**config.mk**
```make
export PLATFORM = asap7
export DESIGN_NAME = dcfifo_write_control_flat
export DESIGN_NICKNAME = d
export VERILOG_FILES = /design/src/rtl/dcfifo_write_control_if.sv /design/src/rtl/dcfifo_write_control.sv /design/src/flat_wrapper.sv
export SDC_FILE = /design/constraint.sdc
export NUM_CORES = 1
export LEC_CHECK = 0
export BUFFER_PORTS_ARGS = -buffer_cell BUFx2_ASAP7_75t_R
export CORE_MARGIN = 1.2
export CORE_UTILIZATION = 50
export CORNER = BC
export DETAILED_ROUTE_END_ITERATION = 8
export PLACE_DENSITY = 0.84
export SLEW_MARGIN = 15
export SYNTH_ARGS = -nofsm -noshare
export SYNTH_HDL_FRONTEND = slang
export SYNTH_SLANG_ARGS = --single-unit
```
**constraint.sdc**
```tcl
# times in ps, capacitances in fF
create_clock -name clk_i -period 338 [get_ports clk_i]
set_input_delay 84.5 -clock clk_i [delete_from_list [all_inputs] [get_ports clk_i]]
set_output_delay 84.5 -clock clk_i [all_outputs]
set_load 1 [all_outputs]
```
**src/rtl/dcfifo_write_control_if.sv**
```systemverilog
// dcfifo write-port bundle: request, data and the write-side full flag.
// master drives the FIFO (sequencer side); slave is the FIFO side.
interface dcfifo_write_control_if;
    logic        wrreq_o;
    logic [31:0] data_o;
    logic        wrfull_i;

    modport master (
        output wrreq_o,
        output data_o,
        input  wrfull_i
    );

    modport slave (
        input  wrreq_o,
        input  data_o,
        output wrfull_i
    );
endinterface

```
**src/rtl/dcfifo_write_control.sv**
```systemverilog
// Write-side burst sequencer for the dual-clock FIFO example: pushes BURST_LEN pattern words, stalls on full.
// Define DCFIFO_WRCTL_LFSR_EN for a 32-bit Fibonacci LFSR pattern; the default is an incrementing counter.
module dcfifo_write_control #(
    parameter int unsigned BURST_LEN = 256,
    parameter logic [31:0] DATA_SEED = 32'h0000_0001
) (
    input  logic                   clk_i,
    input  logic                   reset_n_i,
    input  logic                   start_i,
    dcfifo_write_control_if.master fifo_wr,
    output logic                   busy_o,
    output logic                   done_o,
    output logic [8:0]             word_count_o
);

`ifdef DCFIFO_WRCTL_LFSR_EN
    // An all-zero LFSR state would lock up, so a zero seed is substituted.
    localparam logic [31:0] SEED_EFF = (DATA_SEED == 32'h0000_0000) ? 32'h0000_0001 : DATA_SEED;
`else
    localparam logic [31:0] SEED_EFF = DATA_SEED;
`endif

    localparam logic [8:0] LAST_COUNT = 9'(BURST_LEN);

    typedef enum logic [1:0] {
        IDLE  = 2'd0,
        WRITE = 2'd1,
        DONE  = 2'd2
    } state_t;

    state_t      state_q, state_d;
    logic [31:0] data_q, data_d;
    logic [8:0]  count_q, count_d;
    logic        accept;

    function automatic logic [31:0] next_word(input logic [31:0] d);
`ifdef DCFIFO_WRCTL_LFSR_EN
        return {d[30:0], d[31] ^ d[21] ^ d[1] ^ d[0]};
`else
        return d + 32'd1;
`endif
    endfunction

    always_ff @(posedge clk_i or negedge reset_n_i) begin
        if (!reset_n_i) begin
            state_q <= IDLE;
        end else begin
            state_q <= state_d;
        end
    end

    always_ff @(posedge clk_i or negedge reset_n_i) begin
        if (!reset_n_i) begin
            data_q  <= SEED_EFF;
            count_q <= '0;
        end else begin
            data_q  <= data_d;
            count_q <= count_d;
        end
    end

    always_comb begin
        state_d = state_q;
        data_d  = data_q;
        count_d = count_q;
        accept  = 1'b0;
        case (state_q)
            IDLE: begin
                if (start_i) begin
                    state_d = WRITE;
                    data_d  = SEED_EFF;
                    count_d = '0;
                end
            end
            WRITE: begin
                // A full FIFO freezes data and count so the stalled word is re-presented on resume.
                accept = !fifo_wr.wrfull_i;
                if (accept) begin
                    data_d  = next_word(data_q);
                    count_d = count_q + 9'd1;
                    if (count_d == LAST_COUNT) begin
                        state_d = DONE;
                    end
                end
            end
            DONE: begin
                state_d = IDLE;
            end
            default: begin
                state_d = IDLE;
                data_d  = SEED_EFF;
                count_d = '0;
            end
        endcase
    end

    assign fifo_wr.wrreq_o = accept;
    assign fifo_wr.data_o  = data_q;
    assign word_count_o    = count_q;
    assign busy_o          = (state_q == WRITE) || (state_q == DONE);
    assign done_o          = (state_q == DONE);

    a_no_write_when_full: assert property (@(posedge clk_i) disable iff (!reset_n_i)
        !(fifo_wr.wrreq_o && fifo_wr.wrfull_i));

    a_count_in_range: assert property (@(posedge clk_i) disable iff (!reset_n_i)
        word_count_o <= LAST_COUNT);

endmodule

```
**src/flat_wrapper.sv**
```systemverilog
// flat-port wrapper written by rule: the top's interface ports become plain ports
module dcfifo_write_control_flat 
#(
    parameter int unsigned BURST_LEN = 256,
    parameter logic [31:0] DATA_SEED = 32'h0000_0001
)
  (clk_i, reset_n_i, start_i, busy_o, done_o, word_count_o, fifo_wr_wrreq_o, fifo_wr_data_o, fifo_wr_wrfull_i);
  dcfifo_write_control_if fifo_wr_i ();
  input  logic clk_i;
  input  logic reset_n_i;
  input  logic start_i;
  output logic busy_o;
  output logic done_o;
  output logic [8:0] word_count_o;
  output wire logic [$bits(fifo_wr_i.wrreq_o)-1:0] fifo_wr_wrreq_o;
  output wire logic [$bits(fifo_wr_i.data_o)-1:0] fifo_wr_data_o;
  input wire logic [$bits(fifo_wr_i.wrfull_i)-1:0] fifo_wr_wrfull_i;
  assign fifo_wr_wrreq_o = fifo_wr_i.wrreq_o;
  assign fifo_wr_data_o = fifo_wr_i.data_o;
  assign fifo_wr_i.wrfull_i = fifo_wr_wrfull_i;
  dcfifo_write_control #(.BURST_LEN(BURST_LEN), .DATA_SEED(DATA_SEED)) u_core (.clk_i(clk_i), .reset_n_i(reset_n_i), .start_i(start_i), .fifo_wr(fifo_wr_i), .busy_o(busy_o), .done_o(done_o), .word_count_o(word_count_o));
endmodule
```
==> results of run 1 <==
==> routing by layer <==
metal  wire length [um]  global-route usage [%]  vias to the layer above  share of wire [%]
M4                   63                    2.45                       27                 10
M3                  303                    14.3                      174                 49
M1                    -                       -                      951                  -
M6                    0                       0                        0                  0
M2                  230                    15.1                     1412                 37
M5                   19                    1.76                        0                3.1
M7                    0                       0                        -                  0
==> cell usage after synthesis (all sizes together) <==
cell       count  area, sq um
INV           46         2.01
BUF           10        0.889
OA21           5        0.510
OR2            5        0.437
AOI21          8        0.933
OAI21         20         2.33
XNOR2          3        0.481
OA211          9         1.05
OR3           27         2.39
NAND2         14         1.22
XOR2           1        0.160
OR4           16         1.65
AND3          20         1.79
AO21           4        0.350
AND2           5        0.437
TIEHI          1       0.0437
DFFASRHQN     43         16.3
OR5            4        0.467
NOR2           2        0.175
==> state kept, by name, indices dropped and copies added (netlist names) <==
name	count
u_core.fifo_wr.data_o	32
u_core.state_q	2
u_core.word_count_o	9
==> per-stage QoR <==
step	setup slack, ps	power, mW	hold WS (ps)
after floorplan	104	0.298	40.9
after global routing	51.0	0.436	46.8
after CTS	58.5	0.421	43.7
after detailed placement	71.6	0.339	43.5
final	59.0	0.419	44.4
after global placement	73.7	0.337	41.9
==> final cells by class <==
cell class / count / area share [%]
sequential: 43 / 40.2
multi-input combinational: 143 / 35.5
timing repair buffer: 50 / 9.24
inverter: 46 / 4.96
tie: 43 / 4.64
tap: 58 / 4.17
clock buffer: 6 / 1.08
clock inverter: 1 / 0.180
==> cells by family after synthesis <==
group | Yosys count | share of synthesized area (%)
and+or+nand+nor | 93 | 25.5
other | 1 | 0.130
AOI/OAI and AO/OA | 46 | 15.4
buffers and inverters | 56 | 8.63
DFF | 43 | 48.5
xor gates and xnor gates | 4 | 1.91
==> how the worst max path moves through the flow <==
stage	start	end	slack (ps)	cells past startpoint
floorplan	start_i	u_core.fifo_wr.data_o[24]	104	7
global placement	start_i	u_core.fifo_wr.data_o[25]	74	7
detailed placement	start_i	u_core.fifo_wr.data_o[25]	72	7
CTS	u_core.state_q[1]	fifo_wr_wrreq_o	59	4
global route	u_core.state_q[1]	fifo_wr_wrreq_o	51	4
finish	u_core.state_q[1]	fifo_wr_wrreq_o	59	4
==> power breakdown <==
group          leakage (nW)  total (mW)  internal, mW  switching (mW)
Clock                 0.310      0.0854        0.0255          0.0599
Sequential             4.56       0.204         0.169          0.0351
Combinational          14.3       0.130        0.0729          0.0567
Total                  19.2       0.419         0.267           0.152
==> run summary, run 1 <==
Status - finished, final reports clean
Rows - 29
Power Dens Cells - 10,300 nW/um^2
GRT Util Overall - 6.91%
Critical Path End Type - primary output
H-tree levels - 2
Drt pass-1 iters - 3
Seq. cell area - 16.3 sq um
Die width - 10.6 um
Avg WL per Cell - 1.58 um
Core Region - 63.8 sq um
Ports - 48
R2r endpoint - u_core.fifo_wr.data_o[24]
Slew headroom - 55.3%
Worst VDD drop - 2.53 mV
Reg2reg setup slack - 72 ps
Clock Latency Late Sink - 40 ps
Remaining DRCs - 0
Hold depth - 1
Vias - 2,564
Violation count after the first detailed-route iteration - 65
Critical Path Slowest Stage Cell - DFFASRHQNx1
Drt total wl - 617 um
Area occupied by multi-input gates - 14.4 sq um
First-pass GRT wire length - 1.04 mm
Starting density of the core - 52.7%
Root Buffer - BUFx2
Number of synthesized register bits - 43
Port Buf Inserts - 47
Synth warnings - 1
Util after Layout - 63.5%
Antenna Nets Post-Route - 0
Final-report hold violation count - 0
Layout Cells excl Fill - 390
Crit path max-delay family - buffers and inverters
Die height - 10.6 um
Largest fanout on the critical path - 5
Cell leakage power - 19.2 nW
Final setup fails - 0
Yosys cell types - 24
Syn-to-layout area delta - 20.5%
Die area - 112 sq um
Synth Instances - 243
Total negative setup slack - 0 ps
CTS tree - done
Cts repair resizes - 0
Largest net degree at the start of global routing - 44
Vias in the first global route - 2,417
CTS clk-pin slew, worst paths - 28 ps
Hold Crit Start - u_core.word_count_o[8]
Mapped cell area - 33.6 sq um
Syn Area/Cell - 0.138 sq um
TritonCTS Buffers - 5
Postcts setup bufs - 0
CP Cell Sequence - INVx1 -> OR3x1 -> INVx1 -> BUFx2
Worst r2r src - u_core.fifo_wr.data_o[0]
CP peak stage delay - 58 ps
Via density - 6.57
Post-route cell area - 40.5 sq um
Max Cap Viol - 0
Worst r2r path cells - 6
Fmax - 3580 MHz
Clock skew - 4.56 ps
Worst-case hold path end point - u_core.state_q[1]
Cell Area, Placed - 40.0 sq um
RSZ-0062 raised after global routing - false
Sequential cell area fraction in the yosys report - 48.5%
Required time of the critical path - 254 ps
Ratio of cells with drive above 1 in the final layout - 27.4%
GP Congestion - 0.569
Post-placement cell count - 383
Final Net Count - 336
CTS Sinks - 43
Max Slew Vio Count - 0
GRT overflow - 0
CP Buf/Inv Count - 3
Clock buffer depth - 2
Worst-margin pin slew - 143 ps
Commonest non-fill, non-tap cell in the layout - BUFx2
ANT cells - 0
Arrival time worst endpoint - 195 ps
Startpoint types - flip-flop
Fin crit share - 82.6%
Crit Path Class - reg2out
Most frequent cells in the layout - 53 x BUFx2, 46 x INVx1, 43 x DFFASRHQNx1, 43 x TIEHIx1, 25 x OR3x1
Filler instances - 353
DP HPWL - 461 um
Min-Delay Path Class - reg2reg
Crit-path most repeated cell - INVx1
Post-CTS Hold Buffers - 0
Final min period - 279 ps
Note: power is estimated with default switching activity, not from simulation.
==> run 2, diff against run 1 <==
--- a/config.mk
+++ b/config.mk
@@ -10,7 +10,7 @@
 export CORE_UTILIZATION = 50
 export CORNER = BC
 export DETAILED_ROUTE_END_ITERATION = 8
-export PLACE_DENSITY = 0.84
+export PLACE_DENSITY = 0.87
 export SLEW_MARGIN = 15
 export SYNTH_ARGS = -nofsm -noshare
 export SYNTH_HDL_FRONTEND = slang
==> constraint.sdc (replaced) <==
# times in ps, capacitances in fF
create_clock -name clk_i -period 230 [get_ports clk_i]
set_input_delay 57.5 -clock clk_i [delete_from_list [all_inputs] [get_ports clk_i]]
set_output_delay 57.5 -clock clk_i [all_outputs]
set_load 1 [all_outputs]
==> run summary, run 2 (synthesized netlist as in run 1, its figures left out) <==
Status - finished, final reports clean
Critical Path Slowest Stage Cell - DFFASRHQNx1
Required time of the critical path - 256 ps (+3 ps)
Fmax - 4460 MHz
Crit Path Class - reg2reg
Die width - 10.6 um (unchanged)
Ports - 48 (unchanged)
Max FFs per register - 32 (unchanged)
GP Congestion - 0.551 (-3.3%)
TritonCTS Buffers - 5 (unchanged)
Rows - 29 (unchanged)
Switching Share - 33.9% (-2.3 points)
Antenna Nets Post-Route - 0 (unchanged)
CTS clk-pin slew, worst paths - 29 ps (about the same)
Cell leakage power - 22.9 nW (+20%)
Startpoint types - flip-flop
Final min period - 224 ps
Min-Delay Path Class - in2async
Via density - 6.23 (-5.3%)
Core Region - 63.8 sq um (unchanged)
Final Net Count - 364 (+8.3%)
GRT Util Overall - 7.42% (+0.51 points)
Power Dens Cells - 15,800 nW/um^2 (+53%)
GRT overflow - 0 (unchanged)
Largest net degree at the start of global routing - 25 (-43%)
Post-placement cell count - 409 (+6.8%)
Crit-path most repeated cell - OR5x1
Commonest non-fill, non-tap cell in the layout - BUFx2
Largest fanout on the critical path - 5 (unchanged)
CP peak stage delay - 53 ps (-6 ps)
Ratio of cells with drive above 1 in the final layout - 33.8% (+6.4 points)
CTS Sinks - 43 (unchanged)
Total power - 0.686 mW (+64%)
Syn-to-layout area delta - 28.9%
Violation count after the first detailed-route iteration - 87 (+34%)
CP Cell Sequence - OR4x1 -> OR5x1 -> OR3x2 -> OR5x1 -> AOI21x1
Arrival time worst endpoint - 250 ps (+56 ps)
Worst r2r src - u_core.fifo_wr.data_o[10]
Seq pwr share - 41.5% (-7.1 points)
Root Buffer - BUFx2
CP Buf/Inv Count - 0 (-3)
Crit path max-delay family - simple AND/OR/NAND/NOR gates
Clock skew - 4.74 ps (+0.175 ps)
Worst r2r path cells - 5 (-1)
Post-CTS Hold Buffers - 0 (unchanged)
Final setup fails - 0 (unchanged)
Clock share of power - 23.7% (+3.3 points)
Worst VDD drop - 3.86 mV (+52%)
Fin crit share - 97.4%
Layout Cells excl Fill - 419 (+7.4%)
Min Hold Slack - 24.0 ps (-20.4 ps)
Drt pass-1 iters - 4 (+1)
Max Slew Vio Count - 0 (unchanged)
Post-route setup slack - 6.00 ps (-53.0 ps)
Worst-margin pin slew - 81.7 ps (-61.3 ps)
H-tree levels - 2 (unchanged)
Dpl ws - 5.50 ps (-66.1 ps)
Post-route cell area - 43.3 sq um (+6.9%)
Max Cap Viol - 0 (unchanged)
DP HPWL - 514 um (+11%)
Vias - 2,609 (+1.8%)
Slew headroom - 74.5% (+19 points)
Util after Layout - 67.9% (+4.4 points)
Clock Latency Late Sink - 40 ps (about the same)
Vias in the first global route - 2,431 (+0.58%)
R2r endpoint - u_core.fifo_wr.data_o[25]
First-pass GRT wire length - 1.10 mm (+6.1%)
Final-report hold violation count - 0 (unchanged)
Port Buf Inserts - 47 (unchanged)
Psw - 0.233 mW (+53%)
RSZ-0062 raised after global routing - false
Critical Path End Type - flip-flop
ANT cells - 0 (unchanged)
Avg WL per Cell - 1.55 um (-1.9%)
Total negative setup slack - 0 ps (unchanged)
Die height - 10.6 um (unchanged)
Die area - 112 sq um (unchanged)
Remaining DRCs - 0 (unchanged)
Clock buffer depth - 2 (unchanged)
Reg2reg setup slack - 6 ps (-66 ps)
Combinational fraction of design power - 34.8% (+3.8 points)
Most frequent cells in the layout - 53 x BUFx2, 45 x INVx1, 43 x DFFASRHQNx1, 43 x TIEHIx1, 29 x BUFx3
Drt total wl - 650 um (+5.3%)
Starting density of the core - 52.7% (unchanged)
CTS tree - done
Power Internal - 0.453 mW (+70%)
Cell Area, Placed - 42.4 sq um (+5.8%)
run 2: changes by cell type in the layout (fill, tap and decap cells not counted):
| cell | change |
|---|---|
| INVx2 | +1 |
| BUFx3 | +27 |
| INVx3 | -1 |
| INVx1 | -1 |
| BUFx6f | +1 |
| OR3x1 | -1 |
| OR3x2 | +1 |
| BUFx8 | +2 |
run 2: how the worst max path moves through the flow:
stage                                      to  cells past startpoint                       from
floorplan           u_core.fifo_wr.data_o[24]                      7   u_core.fifo_wr.data_o[0]
global placement    u_core.fifo_wr.data_o[25]                      7                    start_i
detailed placement  u_core.fifo_wr.data_o[25]                      7                    start_i
CTS                           fifo_wr_wrreq_o                      5          u_core.state_q[1]
global route                  fifo_wr_wrreq_o                      5          u_core.state_q[1]
finish              u_core.fifo_wr.data_o[25]                      5  u_core.fifo_wr.data_o[10]
run 2: what timing repair did:
action	CTS	global route
setup endpoints to repair	1	1
gates cloned	0	0
pin swaps	1	0
gates resized for setup	1	1
setup buffers	2	0
run 2: power groups by stage:
stage	sequential, mW	combinational [mW]	clock (mW)
2_1_floorplan	0.295	0.143	0
3_3_place_gp	0.289	0.236	0
3_5_place_dp	0.291	0.239	0
4_1_cts	0.285	0.241	0.163
5_1_grt	0.288	0.252	0.172
6_report	0.285	0.239	0.163
run 2: per-layer routing:
metal  wire, um  GRT usage, %  vias up
M3          316          14.6      198
M2          234          17.3     1374
M6            0             0        0
M1            -             -     1008
M5           21          1.87        0
M4           78          2.45       29
M7            0             0        -
run 2: layout make-up:
class | instances | area [sq um]
multi-input cells | 143 | 14.4
fillers | 339 | 20.5
flip-flops and latches | 43 | 16.3
clock buffers | 8 | 0.787
inverters | 46 | 2.03
well taps | 58 | 1.69
tie cells | 43 | 1.88
repair buffers | 78 | 6.25
==> run 3, diff against run 2 <==
--- a/config.mk
+++ b/config.mk
@@ -9,6 +9,7 @@
 export CORE_MARGIN = 1.2
 export CORE_UTILIZATION = 50
 export CORNER = BC
+export CTS_BUF_LIST = BUFx8_ASAP7_75t_R
 export DETAILED_ROUTE_END_ITERATION = 8
 export PLACE_DENSITY = 0.87
 export SLEW_MARGIN = 15
==> run summary, run 3 (synthesized netlist as in run 1, its figures left out) <==
Status - finished, final reports clean
M4 Usage GRT - 2.60% (+0.14 points)
Fmax - 4510 MHz (+1.0%)
Critical Path End Type - primary output
M2 Usage GRT - 17.0% (-0.30 points)
Crit path capture - fifo_wr_wrreq_o
Fin crit share - 96.4% (-0.98 points)
Psw - 0.237 mW (+2.0%)
Final min period - 222 ps (-2.26 ps)
CTS tree - done
Power Dens Cells - 17,300 nW/um^2 (+9.4%)
Largest fanout on the critical path - 4 (-1)
Vias - 2,597 (-0.46%)
Starting density of the core - 52.7% (unchanged)
Filler instances - 339 (unchanged)
Via density - 6.21 (-0.22%)
Clock buffer depth - 2 (unchanged)
Max Cap Viol - 0 (unchanged)
Rows - 29 (unchanged)
Switching Share - 31.4% (-2.6 points)
Max Slew Vio Count - 0 (unchanged)
DP HPWL - 514 um (unchanged)
Clock skew - 2.00 ps (-2.74 ps)
Die area - 112 sq um (unchanged)
Root Buffer - BUFx8
CTS Sinks - 43 (unchanged)
Seq. cell area - 16.3 sq um (unchanged)
Power Internal - 0.520 mW (+15%)
H-tree levels - 2 (unchanged)
Drt total wl - 652 um (+0.31%)
Port Buf Inserts - 47 (unchanged)
Arrival time worst endpoint - 164 ps (-86 ps)
Reg2reg setup slack - 10 ps (+4 ps)
GP Congestion - 0.551 (unchanged)
Cell leakage power - 23.3 nW (+1.5%)
Min-Delay Path Class - in2async
Worst r2r path cells - 5 (unchanged)
Total negative setup slack - 0 ps (unchanged)
Total power - 0.757 mW (+10%)
Slew headroom - 74.8% (+0.36 points)
Area occupied by multi-input gates - 14.4 sq um (unchanged)
TritonCTS Buffers - 5 (unchanged)
Clock share of power - 30.6% (+6.9 points)
Worst r2r src - u_core.fifo_wr.data_o[10]
Startpoint types - flip-flop
Final setup fails - 0 (unchanged)
Drt pass-1 iters - 4 (unchanged)
Final Net Count - 363 (-0.27%)
GRT Util Overall - 7.44% (+0.026 points)
Seq pwr share - 37.9% (-3.6 points)
Ports - 48 (unchanged)
CTS clk-pin slew, worst paths - 13 ps (-17 ps)
Antenna Nets Post-Route - 0 (unchanged)
Final-report hold violation count - 0 (unchanged)
Util after Layout - 68.5% (+0.59 points)
Worst-margin pin slew - 80.6 ps (-1.15 ps)
Worst VDD drop - 4.84 mV (+25%)
Max FFs per register - 32 (unchanged)
GRT overflow - 0 (unchanged)
Combinational fraction of design power - 31.5% (-3.3 points)
Remaining DRCs - 0 (unchanged)
Avg WL per Cell - 1.56 um (+0.55%)
Cell Area, Placed - 42.4 sq um (unchanged)
Core Region - 63.8 sq um (unchanged)
GRT Max-Usage Layer - M2
Clock Latency Late Sink - 36 ps (-4 ps)
Syn-to-layout area delta - 30.0%
Global-route track usage on M3 - 14.8% (+0.17 points)
Ratio of cells with drive above 1 in the final layout - 33.1% (-0.74 points)
Post-route cell area - 43.7 sq um (+0.87%)
Violation count after the first detailed-route iteration - 122 (+40%)
Die width - 10.6 um (unchanged)
RSZ-0062 raised after global routing - false
Worst Setup SP - u_core.state_q[1]
Die height - 10.6 um (unchanged)
First-pass GRT wire length - 1.10 mm (about the same)
R2r endpoint - u_core.fifo_wr.data_o[25]
Required time of the critical path - 173 ps (-84 ps)
Most frequent cells in the layout - 47 x INVx1, 47 x BUFx2, 43 x DFFASRHQNx1, 43 x TIEHIx1, 28 x BUFx3
Vias in the first global route - 2,431 (unchanged)
ANT cells - 0 (unchanged)
Crit Path Class - reg2out
Largest net degree at the start of global routing - 25 (unchanged)
-- run 3: layout make-up --
type,count,share of cell area [%]
flip-flops and latches,43,37.3
multi-input cells,143,32.9
repair buffers,77,14.1
inverters,46,4.60
tie cells,43,4.30
well taps,58,3.87
clock buffers,7,2.80
clock inverters,1,0.100
-- run 3: power by group through the flow --
stage	Combinational [mW]	Clock [mW]	Sequential (mW)
final	0.239	0.231	0.287
after global routing	0.252	0.241	0.290
after CTS	0.240	0.233	0.287
after detailed placement	0.239	0	0.291
after global placement	0.236	0	0.289
after floorplan	0.143	0	0.295
-- run 3: metal layers --
metal	vias up	wire [um]
M1	1006	-
M2	1383	233
M3	182	320
M4	26	77
M5	0	21
M6	0	0
M7	-	0
-- run 3: worst max-delay path, cell delays in order, from the launching register on --
cell and delay [ps]:
DFFASRHQNx1 44, BUFx3 18, INVx1 13, OR3x2 27, INVx1 10, BUFx2 15
-- run 3: worst min-delay path by stage --
stage / from / to / cells past startpoint
global placement: u_core.word_count_o[8] / u_core.state_q[1] / 1
detailed placement: u_core.word_count_o[8] / u_core.state_q[1] / 1
CTS: reset_n_i / u_core.fifo_wr.data_o[24] / 1
floorplan: reset_n_i / u_core.fifo_wr.data_o[0] / 0
finish: reset_n_i / u_core.fifo_wr.data_o[24] / 1
global route: reset_n_i / u_core.fifo_wr.data_o[24] / 1
-- run 3: per-stage QoR --
step                      worst slack (ps)  cells  hold slack (ps)
final                                 8.26    418             30.2
after global routing                  3.82    418             31.7
after CTS                            0.641    417             32.1
after detailed placement              5.50    409             43.2
after global placement                8.40    409             42.2
after floorplan                       1.74    285             31.7
-- run 3: timing repair --
| item | CTS | global route |
|---|---|---|
| resized for setup | 1 | 0 |
| setup buffers | 0 | 1 |
| endpoints found under the setup margin | 1 | 1 |
| pin swaps | 0 | 1 |
| hold buffers | 0 | 0 |
| endpoints found under the hold margin | 0 | 0 |
